[config.mk]
export PLATFORM = asap7
export DESIGN_NAME = mem_arbiter
export DESIGN_NICKNAME = d
export VERILOG_FILES = /design/src/rtl/mem_arbiter.sv
export SDC_FILE = /design/constraint.sdc
export NUM_CORES = 1
export LEC_CHECK = 0
export BUFFER_PORTS_ARGS = -buffer_cell BUFx2_ASAP7_75t_R
export CORE_MARGIN = 1.5
export CORE_UTILIZATION = 36
export CORNER = WC
export DETAILED_ROUTE_END_ITERATION = 8
export PLACE_DENSITY = 0.92
export SLEW_MARGIN = 20
export SYNTH_ARGS = -nofsm -noshare
export SYNTH_HDL_FRONTEND = slang
export SYNTH_SLANG_ARGS = --single-unit
export TNS_END_PERCENT = 20
[constraint.sdc]
# times in ps, capacitances in fF
create_clock -name clk -period 645 [get_ports clk]
set_input_delay 129 -clock clk [delete_from_list [all_inputs] [get_ports clk]]
set_output_delay 129 -clock clk [all_outputs]
set_load 10 [all_outputs]
[src/rtl/mem_arbiter.sv]
`default_nettype none
// ============================================================================
// Module   : mem_arbiter
// Purpose  : Two-master (fetch / data) arbiter in front of a single-port
//            memory, with address legality checking and a one-cycle
//            response pipeline.
// Revision : 1.0
// ============================================================================
module mem_arbiter #(
    parameter int MEMSIZE      = 131072,
    parameter int STARVE_LIMIT = 4
) (
    input  logic        clk,
    input  logic        resetb,
    input  logic        if_req_valid,
    input  logic [31:0] if_req_addr,
    output logic        if_req_ready,
    output logic        if_resp_valid,
    output logic [31:0] if_resp_data,
    output logic        if_resp_err,
    input  logic        d_req_valid,
    input  logic        d_req_write,
    input  logic [31:0] d_req_addr,
    input  logic [31:0] d_req_wdata,
    input  logic [3:0]  d_req_wstrb,
    output logic        d_req_ready,
    output logic        d_resp_valid,
    output logic [31:0] d_resp_data,
    output logic        d_resp_err,
    output logic        mem_rready,
    output logic [29:0] mem_raddr,
    input  logic [31:0] mem_rdata,
    output logic        mem_wready,
    output logic [29:0] mem_waddr,
    output logic [31:0] mem_wdata,
    output logic [3:0]  mem_wstrb
);

    // Any address bit at or above log2(MEMSIZE) makes the access out of range.
    localparam logic [31:0] c_HI_MASK = ~(32'(MEMSIZE) - 32'd1);
    localparam logic [7:0]  c_LIMIT   = 8'(STARVE_LIMIT);

    function automatic logic addr_legal(input logic [31:0] a);
        return ((a & c_HI_MASK) == 32'd0) && (a[1:0] == 2'b00);
    endfunction

    logic       w_grant_i;
    logic       w_grant_d;
    logic       w_if_legal;
    logic       w_d_legal;
    logic       w_rd_ok;

    logic       r_resp_valid;
    logic       r_resp_owner_d;
    logic       r_resp_err;
    logic       r_resp_read;
    logic [7:0] r_starve_cnt;

    assign w_if_legal = addr_legal(if_req_addr);
    assign w_d_legal  = addr_legal(d_req_addr);

    // Data wins unless fetch has waited STARVE_LIMIT data grants in a row.
    always_comb begin
        w_grant_i = 1'b0;
        w_grant_d = 1'b0;
        if (!resetb) begin
            if (d_req_valid && !(if_req_valid && (r_starve_cnt == c_LIMIT))) begin
                w_grant_d = 1'b1;
            end else if (if_req_valid) begin
                w_grant_i = 1'b1;
            end
        end
    end

    assign if_req_ready = w_grant_i;
    assign d_req_ready  = w_grant_d;

    // Illegal requests are granted but never reach the memory.
    always_comb begin
        mem_rready = 1'b0;
        mem_raddr  = 30'd0;
        mem_wready = 1'b0;
        mem_waddr  = 30'd0;
        mem_wdata  = 32'd0;
        mem_wstrb  = 4'd0;
        if (w_grant_i && w_if_legal) begin
            mem_rready = 1'b1;
            mem_raddr  = if_req_addr[31:2];
        end else if (w_grant_d && w_d_legal) begin
            if (d_req_write) begin
                mem_wready = 1'b1;
                mem_waddr  = d_req_addr[31:2];
                mem_wdata  = d_req_wdata;
                mem_wstrb  = d_req_wstrb;
            end else begin
                mem_rready = 1'b1;
                mem_raddr  = d_req_addr[31:2];
            end
        end
    end

    always_ff @(posedge clk) begin
        if (resetb) begin
            r_resp_valid   <= 1'b0;
            r_resp_owner_d <= 1'b0;
            r_resp_err     <= 1'b0;
            r_resp_read    <= 1'b0;
            r_starve_cnt   <= 8'd0;
        end else begin
            r_resp_valid   <= w_grant_i | w_grant_d;
            r_resp_owner_d <= w_grant_d;
            r_resp_err     <= w_grant_d ? ~w_d_legal : ~w_if_legal;
            r_resp_read    <= w_grant_i | ~d_req_write;

            if (!if_req_valid || w_grant_i) begin
                r_starve_cnt <= 8'd0;
            end else if (w_grant_d && (r_starve_cnt < c_LIMIT)) begin
                r_starve_cnt <= r_starve_cnt + 8'd1;
            end
        end
    end

    // A response pending when reset arrives is suppressed, so a read granted
    // just before reset never becomes visible to its master.
    assign w_rd_ok = r_resp_valid && !resetb && !r_resp_err && r_resp_read;

    assign if_resp_valid = r_resp_valid && !resetb && !r_resp_owner_d;
    assign if_resp_data  = (w_rd_ok && !r_resp_owner_d) ? mem_rdata : 32'd0;
    assign if_resp_err   = if_resp_valid && r_resp_err;

    assign d_resp_valid  = r_resp_valid && !resetb && r_resp_owner_d;
    assign d_resp_data   = (w_rd_ok && r_resp_owner_d) ? mem_rdata : 32'd0;
    assign d_resp_err    = d_resp_valid && r_resp_err;

endmodule
`default_nettype wire

---- After elaboration in Yosys (flattened, before gate mapping) ----
Cells that the tools add are included.
operators by class
  magnitude comparators ................... 1
  bitwise operators ....................... 5
  multiplexer cells ....................... 26
  eq/ne operators ......................... 1
  reductions and logical operators ........ 27
  add/sub/neg operators ................... 1
operator list
  kind                                                                    number
  30-bit 2-to-1 mux                                                       6
  32-bit 2-to-1 mux                                                       5
  32-bit zero test                                                        2
  1-bit logical AND                                                       16
  1-bit 2-to-1 mux                                                        12
  4-bit 2-to-1 mux                                                        3
  8-bit by 1-bit adder with 8-bit output (second input constant)          1
  8-bit by 3-bit equality test with 1-bit output (second input constant)  1
  8-bit by 3-bit < comparator with 1-bit output (second input constant)   1
  1-bit zero test                                                         5
  2-bit zero test                                                         2
  1-bit NOT                                                               3
  1-bit OR                                                                2
  2-bit OR reduction                                                      1
  1-bit logical OR                                                        1
storage, ports and cells
  output and inout bits ................... 168
  input bits .............................. 137
  logic and storage cells ................. 66
  flip-flop bits (word level) ............. 12

---- Depth between registers and ports, before layout ----
Gate-level depths: netlist of run 1.
  depth in word-level cells ............... 9
  depth in mapped cells ................... 7
  depth with buffers taken out ............ 5

---- Worst setup path after synthesis of run 1 ----
No wires, ideal clock.
  path type ............................... in2out
  start ................................... in resetb
  end ..................................... out d_resp_data[10]
  setup slack ............................. 29.0 ps
  arrival time ............................ 487.0 ps
  data required time ...................... 516.0 ps
  stages on the path ...................... 7
  path through ............................ BUFx2 -> INVx1 -> AND3x1 -> BUFx2 -> AND3x1 -> BUFx2 -> AND2x2
on the way
  longest elaborated chain between the ends .. 6
RTL lines
  item                            line  RTL
  from (decl)                     14    input logic resetb,
  1-bit zero test                 125   assign w_rd_ok = r_resp_valid && !resetb && !r_resp_err && r_resp_read;
  1-bit logical AND (3 in a row)  125
  1-bit logical AND               132   assign d_resp_data = (w_rd_ok && r_resp_owner_d) ? mem_rdata : 32'd0;
  32-bit 2-to-1 mux               132
  to (decl)                       28    output logic [31:0] d_resp_data,
Every way passes these cells.

---- Worst setup path in the final report of run 1 ----
  start ................................... reg r_starve_cnt[6]
  end ..................................... out mem_raddr[10]
on the way
  longest elaborated chain between the ends .. 9
  elaborated cells on any way between the ends .. 12
  those cells by class .................... 1 x eq/ne; 6 x mux; 5 x reduce/logical
RTL lines
  item                                              line  RTL
  from (decl)                                       57    logic [7:0] r_starve_cnt;
  from (signal assigned)                            118   r_starve_cnt <= r_starve_cnt + 8'd1;
  8-bit by 3-bit equality test with 1-bit output *  67    if (d_req_valid && !(if_req_valid && (r_starve_cnt == c_LIMIT))) begin
  1-bit logical AND *                               67
  1-bit zero test *                                 67
  1-bit logical AND *                               67
  1-bit 2-to-1 mux                                  67
  1-bit 2-to-1 mux                                  66    if (!resetb) begin
  1-bit logical AND                                 89    end else if (w_grant_d && w_d_legal) begin
  30-bit 2-to-1 mux                                 89
  30-bit 2-to-1 mux *                               86    if (w_grant_i && w_if_legal) begin
  to (decl)                                         31    output logic [29:0] mem_raddr,
Mark *: on every way between the ends. The rest lies on a longest branch, timed or not.

==> metrics.txt, run 1 <==
Crit. path cell count=7; dpl cells=622; Starting Density=37.0%; Tcrit/Tclk final=99.2%; Crit path required time=516 ps; 1st-iter DRT viols=44; vias in the first global route=3615; max_cap viols=0; DRT antenna net count=0; Reg2Reg Depth=6; via/cell ratio=5.45; Worst path top cell family by delay=simple AND/OR/NAND/NOR gates; DR vias=3429; Finish-stage setup viols=0; post-synthesis cell count=290; crit path buf inv count=2; WL final=1.28 mm; # hold bufs at CTS=0; clock buffer count from CTS=3; gr ovfl total=0; WL M4=247 um; first-pass iteration count of the detailed router=2; Hold Crit Class=reg2reg; status=complete, no violations; chip height=12.4 um; Die X=12.4 um; M3 WL=537 um; first-pass GRT wire length=1.82 mm; Port Buf Inserts=274; CP max stage cell=DFFHQNx1; Combinational Power Share=55.4%; final std cells w/o fill=629; n_diodes=0; CTS root buf=BUFx2; post-layout min period=640 ps; crit-path cells=AND5x2 > AND5x2 > OA211x2 > BUFx10 > AND2x2 > OA21x2 > BUFx4f; wire length on M2=335 um; Hold Fails Final Rpt=0; routed length per instance=2.03 um; Worst-Skew Late Latency=59 ps; most common cell after layout, fill and taps aside=BUFx2; Final Wtd Congestion=0.613; hold path cells=1; most frequent cells in the layout=BUFx2, AND2x2, AND2x4; Max VDD drop=417 uV; CTS tree=built; synth warn=1; part of the power in the clock network=14.7%; clk slew on worst S/H paths=30 ps; NetSw=25.7 uW; largest net degree at the start of global routing=33; die area=154 um^2; GR Util All Layers=9.32%; synthesized cell area=31.9 um^2; Worst setup SP type=flip-flop; I/O pin count=305; ratio of cells with drive above 1 in the final layout=79.3%; WHS=85.2 ps; CTS sink cnt=12; static leakage=1100 nW; core region area=86.3 um^2; area grow syn2layout=66.1%; num rows=34; switching share of power=43.0%; PwrDens=1130 nW/um^2; worst slew pin tran=124 ps; CP Capture Type=primary output; mean cell area of the mapped netlist=0.110 um^2; r2r setup slk=229 ps; CP Data Arrival Time=511 ps; Synth async-reset ratio=0%; nets=700; FMAX=1.56 GHz; critical path class=reg2out; Critical Path Most Common Cell=AND5x2; Clock Skews=4.23 ps; CP max FO=28; synth unique cells=28; share of total power in sequential cells=29.9%; DR DRC count=0; final setup TNS=0 ps; internal power=33.0 uW; Pins Over Slew Limit=0; max incr delay on CP=90 ps; DP Wirelength=1.19 mm; post-synthesis sequential area ratio=11.0%; worst rel slew slack=61.3%; unrepaired setup endpoints after global routing=true; #FFs+latches synth=12; Max Root-Sink Buffers=2; Primary FF master, synth=DFFHQNx1; htree depth=1
through the flow:
stage                     total power, mW  util (%)  instance area (um^2)  worst slack, ps
final                              0.0598      61.5                  53.0             4.84
after global routing               0.0617      61.5                  53.0            -7.11
after CTS                          0.0597      60.2                  51.9             1.88
after detailed placement           0.0513      59.5                  51.3            -4.18
after global placement             0.0509      59.5                  51.3             1.02
after floorplan                    0.0394         -                  33.2             29.0
sequential cells by signal, summed over array words and instances (netlist names):
| name | cells |
|---|---|
| r_resp_err | 1 |
| r_resp_owner_d | 1 |
| r_resp_read | 1 |
| r_resp_valid | 1 |
| r_starve_cnt | 8 |
worst paths after layout:
| check | start | to |
|---|---|---|
| worst min register to register | r_starve_cnt[4]$_SDFFE_PP0P_ | r_starve_cnt[4]$_SDFFE_PP0P_ |
| worst max register to register | r_starve_cnt[6]$_SDFFE_PP0P_ | r_starve_cnt[1]$_SDFFE_PP0P_ |
| worst min-delay path | r_starve_cnt[4]$_SDFFE_PP0P_ | r_starve_cnt[4]$_SDFFE_PP0P_ |
| worst max-delay path | r_starve_cnt[6]$_SDFFE_PP0P_ | mem_raddr[10] |
metal layers:
layer | global-route usage, % | share of wire (%) | vias up
M7 | 0 | 0 | -
M6 | 0 | 0 | 0
M2 | 14.5 | 26 | 1526
M5 | 5.80 | 12 | 0
M1 | - | - | 1373
M3 | 18.1 | 42 | 358
M4 | 7.81 | 19 | 172
layout make-up:
| type | count | area (um^2) |
|---|---|---|
| Inverter | 24 | 1.05 |
| Clock buffer | 3 | 0.219 |
| Timing Repair Buffer | 287 | 22.4 |
| Tap cell | 68 | 1.98 |
| Sequential cell | 12 | 3.50 |
| Fill cell | 440 | 33.2 |
| Tie cell | 30 | 1.31 |
| Multi-Input combinational cell | 205 | 22.6 |
power groups by stage:
stage / Combinational [mW] / Sequential [mW] / Clock, mW
2_1_floorplan: 0.0210 / 0.0185 / 0
3_3_place_gp: 0.0324 / 0.0185 / 0
3_5_place_dp: 0.0328 / 0.0185 / 0
4_1_cts: 0.0329 / 0.0179 / 0.00889
5_1_grt: 0.0343 / 0.0179 / 0.00951
6_report: 0.0331 / 0.0179 / 0.00882
synthesized netlist by cell type, types with 2 or more instances:
master	instances	area share (%)
OR4x1	6	1.9
BUFx2	39	8.9
AND3x1	5	1.4
OA211x2	2	0.73
NOR3x1	3	1.5
AND2x2	80	22
BUFx12f	5	4.1
AND2x4	49	22
OR2x2	2	0.55
AND5x2	2	1.8
BUFx6f	4	1.8
NOR2x1	22	6.0
NAND2x1	5	1.4
OA21x2	15	4.8
OR3x1	3	0.82
AO22x1	2	0.82
INVx1	24	3.3
DFFHQNx1	12	11
repair_timing:
action	CTS	global route
pin swaps	2	1
endpoints found under the hold margin	0	0
endpoints found under the setup margin	67	55
setup buffers	2	2
resized for setup	14	51
cells by family after synthesis:
| kind of cell | share of synthesized area [%] |
|---|---|
| DFF | 11.0 |
| and+or+nand+nor | 62.0 |
| other | 0.137 |
| buffers and inverters | 18.1 |
| AOI/OAI and AO/OA | 8.27 |
| xor gates and xnor gates | 0.503 |
Note: power is estimated with default switching activity, not from simulation.
==> inputs of run 2 (changes only) <==
--- a/constraint.sdc
+++ b/constraint.sdc
@@ -4,2 +4,2 @@
 set_output_delay 129 -clock clk [all_outputs]
-set_load 10 [all_outputs]
+set_load 0.5 [all_outputs]
==> run 2 against run 1 <==
Against the previous run: total power decreased by 16%; clock skew grew 0.74 ps; routed wire length fell by 1.5%; clock-buffer cell count is 1 higher; critical path depth grew 1; global-route usage decreased by 0.24 points; critical endpoint unchanged.
==> metrics.txt, run 2 (same netlist as run 1, synthesis figures left out) <==
most frequent cells in the layout=BUFx2, AND2x2, AND2x4 (unchanged); Reg2Reg Depth=6 (unchanged); fin area=51.9 um^2 (was 53.0 um^2); DR vias=3454 (was 3429); core region area=86.3 um^2 (unchanged); chip height=12.4 um (unchanged); GR Util All Layers=9.09% (was 9.32%); htree depth=1 (unchanged); Tcrit/Tclk final=96.4% (was 99.2%); CTS tree=built (unchanged); ratio of cells with drive above 1 in the final layout=79.3% (unchanged); Max Root-Sink Buffers=2 (unchanged); most common cell after layout, fill and taps aside=BUFx2 (unchanged); nets=699 (was 700); largest net degree at the start of global routing=33 (unchanged); via/cell ratio=5.49 (was 5.45); Hold Crit Class=reg2reg (unchanged); number of flip-flops in the largest register=8 (unchanged); gr ovfl total=0 (unchanged); max_cap viols=0 (unchanged); hold path cells=1 (unchanged); WL final=1.26 mm (was 1.28 mm); critical path class=in2out (was reg2out); worst rel slew slack=61.5% (was 61.3%); Worst setup SP type=primary input (was flip-flop); Reg with most FFs=r_starve_cnt (unchanged); PwrDens=965 nW/um^2 (was 1130 nW/um^2); I/O pin count=305 (unchanged); clock buffer count from CTS=3 (unchanged); Final Wtd Congestion=0.611 (was 0.613); DR DRC count=0 (unchanged); Hold Fails Final Rpt=0 (unchanged); CTS root buf=BUFx2 (unchanged); clk slew on worst S/H paths=34 ps (was 30 ps); DP Wirelength=1.18 mm (was 1.19 mm); Starting Density=37.0% (unchanged); die area=154 um^2 (unchanged); DRT antenna net count=0 (unchanged); Max VDD drop=506 uV (was 417 uV); CP Data Arrival Time=493 ps (was 511 ps); n_diodes=0 (unchanged); CP Capture Type=primary output (unchanged); unrepaired setup endpoints after global routing=false (was true); Setup WS post-layout=23.5 ps (was 4.84 ps); Clock Skews=4.97 ps (was 4.23 ps); Final Util=60.2% (was 61.5%); CTS sink cnt=12 (unchanged); final setup TNS=0 ps (unchanged); first-pass iteration count of the detailed router=4 (was 2); worst slew pin tran=123 ps (was 124 ps); Finish-stage setup viols=0 (unchanged); placed inst area=51.2 um^2 (was 51.3 um^2); routed length per instance=2.00 um (was 2.03 um); static leakage=1030 nW (was 1100 nW); Crit path required time=516 ps (about the same); status=complete, no violations (unchanged); Die X=12.4 um (unchanged); Pins Over Slew Limit=0 (unchanged); Port Buf Inserts=274 (unchanged); area grow syn2layout=62.7% (was 66.1%); total power=50.1 uW (was 59.8 uW); num rows=34 (unchanged); vias in the first global route=3483 (was 3615); FMAX=1.61 GHz (was 1.56 GHz); 1st-iter DRT viols=44 (unchanged); pre-CTS WS=22.9 ps (was -4.18 ps); CP max FO=14 (was 28); first-pass GRT wire length=1.77 mm (was 1.82 mm); post-layout min period=622 ps (was 640 ps); Worst-Skew Late Latency=60 ps (was 59 ps)
run 2: critical path: stages:
cell,delay [ps]
BUFx2,23
OR4x1,57
OR5x1,80
NOR2x1,27
BUFx2,39
AO31x2,63
OA21x2,45
BUFx2,27
run 2: metrics by stage:
stage	instances	hold slack, ps
2_1_floorplan	319	79.9
3_3_place_gp	621	82.7
3_5_place_dp	621	83.2
4_1_cts	626	82.7
5_1_grt	629	85.8
6_report	629	82.6
run 2: cell type report:
class                      count  area [um^2]
clock buffer                   4        0.335
fill                         442         34.3
inverter                      24         1.05
multi-input combinational    205         22.6
sequential                    12         3.50
tap                           68         1.98
tie                           30         1.31
timing repair buffer         286         21.2
run 2: path summary, 6_finish.rpt:
path	startpoint	slack (ps)	to
setup / recovery	d_req_addr[22]	23	mem_raddr[10]
hold / removal	r_starve_cnt[7]$_SDFFE_PP0P_	83	r_starve_cnt[7]$_SDFFE_PP0P_
setup reg to reg	r_starve_cnt[6]$_SDFFE_PP0P_	235	r_starve_cnt[1]$_SDFFE_PP0P_
hold reg to reg	r_starve_cnt[7]$_SDFFE_PP0P_	83	r_starve_cnt[7]$_SDFFE_PP0P_
run 2: repair_timing:
action,CTS,global route
gates resized for setup,1,0
endpoints found under the setup margin,47,49
pin swaps,1,1
hold buffers,0,0
setup buffers,1,3
endpoints found under the hold margin,0,0
run 2: per-layer routing:
metal / routed length, um / vias to the layer above / global-route usage (%)
M7: 0 / - / 0
M6: 0 / 0 / 0
M5: 154 / 0 / 5.31
M4: 247 / 174 / 7.65
M3: 524 / 382 / 17.7
M2: 330 / 1526 / 14.4
M1: - / 1372 / -
run 2: power breakdown:
group	leakage (nW)	total (mW)	internal, mW	switching (mW)
clock network	4.71	0.0116	0.00590	0.00569
logic	989	0.0207	0.0116	0.00810
registers	32.3	0.0178	0.0176	0.000242
total	1030	0.0501	0.0351	0.0140
==> inputs of run 3 (changes only) <==
REMOVE_ABC_BUFFERS = 1   (was unset)
==> run 3 against run 2 <==
Against the previous run: maximum frequency shrank 1.2%; critical path depth stayed put; first-iteration DRC count decreased by 23%.
==> metrics.txt, run 3 (same netlist as run 1, synthesis figures left out) <==
largest net degree at the start of global routing=33 (unchanged); worst slew pin tran=122 ps (was 123 ps); Worst-Skew Late Latency=61 ps (was 60 ps); gr ovfl total=0 (unchanged); routed length per instance=2.17 um (was 2.00 um); Clock Skews=4.55 ps (was 4.97 ps); DRT antenna net count=0 (unchanged); CP max FO=15 (was 14); I/O pin count=305 (unchanged); DP Wirelength=1.25 mm (was 1.18 mm); nets=708 (was 699); Max VDD drop=551 uV (was 506 uV); WL final=1.38 mm (was 1.26 mm); Hold Crit Class=reg2reg (unchanged); critical path class=in2out (unchanged); DR DRC count=0 (unchanged); status=complete, no violations (unchanged); wire length on M2=368 um (was 330 um); htree depth=1 (unchanged); FMAX=1.59 GHz (was 1.61 GHz); 1st-iter DRT viols=34 (was 44); first-pass iteration count of the detailed router=4 (unchanged); first-pass GRT wire length=1.97 mm (was 1.77 mm); total power=50.4 uW (was 50.1 uW); Final Wtd Congestion=0.632 (was 0.611); PwrDens=949 nW/um^2 (was 965 nW/um^2); number of flip-flops in the largest register=8 (unchanged); CTS root buf=BUFx2 (unchanged); GR Util All Layers=10.3% (was 9.09%); Max Root-Sink Buffers=2 (unchanged); CP Capture Type=primary output (unchanged); Tcrit/Tclk final=97.5% (was 96.4%); area grow syn2layout=66.4% (was 62.7%); Starting Density=37.0% (unchanged); Finish-stage setup viols=0 (unchanged); num rows=34 (unchanged); Hold Fails Final Rpt=0 (unchanged); DR vias=3518 (was 3454); CP Data Arrival Time=500 ps (was 493 ps); post-layout min period=629 ps (was 622 ps); most frequent cells in the layout=BUFx2, AND2x2, AND2x4 (unchanged); chip height=12.4 um (unchanged); core region area=86.3 um^2 (unchanged); Pins Over Slew Limit=0 (unchanged); clock buffer count from CTS=3 (unchanged); Die X=12.4 um (unchanged); clk slew on worst S/H paths=35 ps (was 34 ps); static leakage=1060 nW (was 1030 nW); Port Buf Inserts=274 (unchanged); n_diodes=0 (unchanged); M3 WL=553 um (was 524 um); WL M4=326 um (was 247 um); ratio of cells with drive above 1 in the final layout=79.8% (was 79.3%); CTS tree=built (unchanged); worst rel slew slack=61.7% (was 61.5%); Worst setup SP type=primary input (unchanged); vias in the first global route=3680 (was 3483); Crit path required time=516 ps (about the same); Final Util=61.6% (was 60.2%); most common cell after layout, fill and taps aside=BUFx2 (unchanged); max_cap viols=0 (unchanged); die area=154 um^2 (unchanged); CTS sink cnt=12 (unchanged); final setup TNS=0 ps (unchanged); Reg with most FFs=r_starve_cnt (unchanged); unrepaired setup endpoints after global routing=false (unchanged); via/cell ratio=5.51 (was 5.49)
run 3: worst paths after layout:
kind	from	to	slack, ps	cells after the start
worst max register to register	r_starve_cnt[3]$_SDFFE_PP0P_	r_starve_cnt[1]$_SDFFE_PP0P_	217	7
worst min-delay path	r_starve_cnt[7]$_SDFFE_PP0P_	r_starve_cnt[7]$_SDFFE_PP0P_	85	1
worst max-delay path	d_req_addr[22]	mem_waddr[11]	16	8
worst min register to register	r_starve_cnt[7]$_SDFFE_PP0P_	r_starve_cnt[7]$_SDFFE_PP0P_	85	1
run 3: final cells by class:
type                            instances  area (um^2)
Tap cell                               68         1.98
Clock buffer                            4        0.335
Inverter                               24         1.05
Multi-Input combinational cell        206         22.9
Timing Repair Buffer                  294         22.1
Sequential cell                        12         3.50
Tie cell                               30         1.31
Fill cell                             421         33.1
run 3: power breakdown:
part           leakage (nW)  switching (mW)  internal [mW]
sequential             32.3        0.000243         0.0176
clock                  4.71         0.00572        0.00590
combinational          1020         0.00830         0.0116
run 3: metal layers:
layer  GRT usage (%)  share of wire, %
M2              16.7                27
M3              19.5                40
M4              10.0                24
M5              4.72               9.7
M6                 0                 0
M7                 0                 0
run 3: worst max-delay path: stages:
cell    delay [ps]
BUFx2           23
OR4x1           57
OR5x1           85
NOR2x2          34
AND3x4          50
BUFx5           52
AND2x4          38
BUFx2           26
run 3: repair_timing:
item | 4_1_cts | 5_1_grt
endpoints found under the hold margin | 0 | 0
pin swaps | 1 | 1
gates resized for setup | 1 | 3
endpoints found under the setup margin | 64 | 54
cloned | 2 | 0
hold buffers | 0 | 0
setup buffers | 10 | 1
run 3: metrics by stage:
stage	cells	hold slack [ps]	setup WS [ps]	instance area [um^2]
floorplan	271	79.9	31.2	28.4
global placement	621	82.5	21.8	51.2
detailed placement	621	83.4	17.6	51.2
CTS	637	84.9	0.822	52.9
global route	638	86.8	1.38	53.1
finish	638	85.0	16.1	53.1
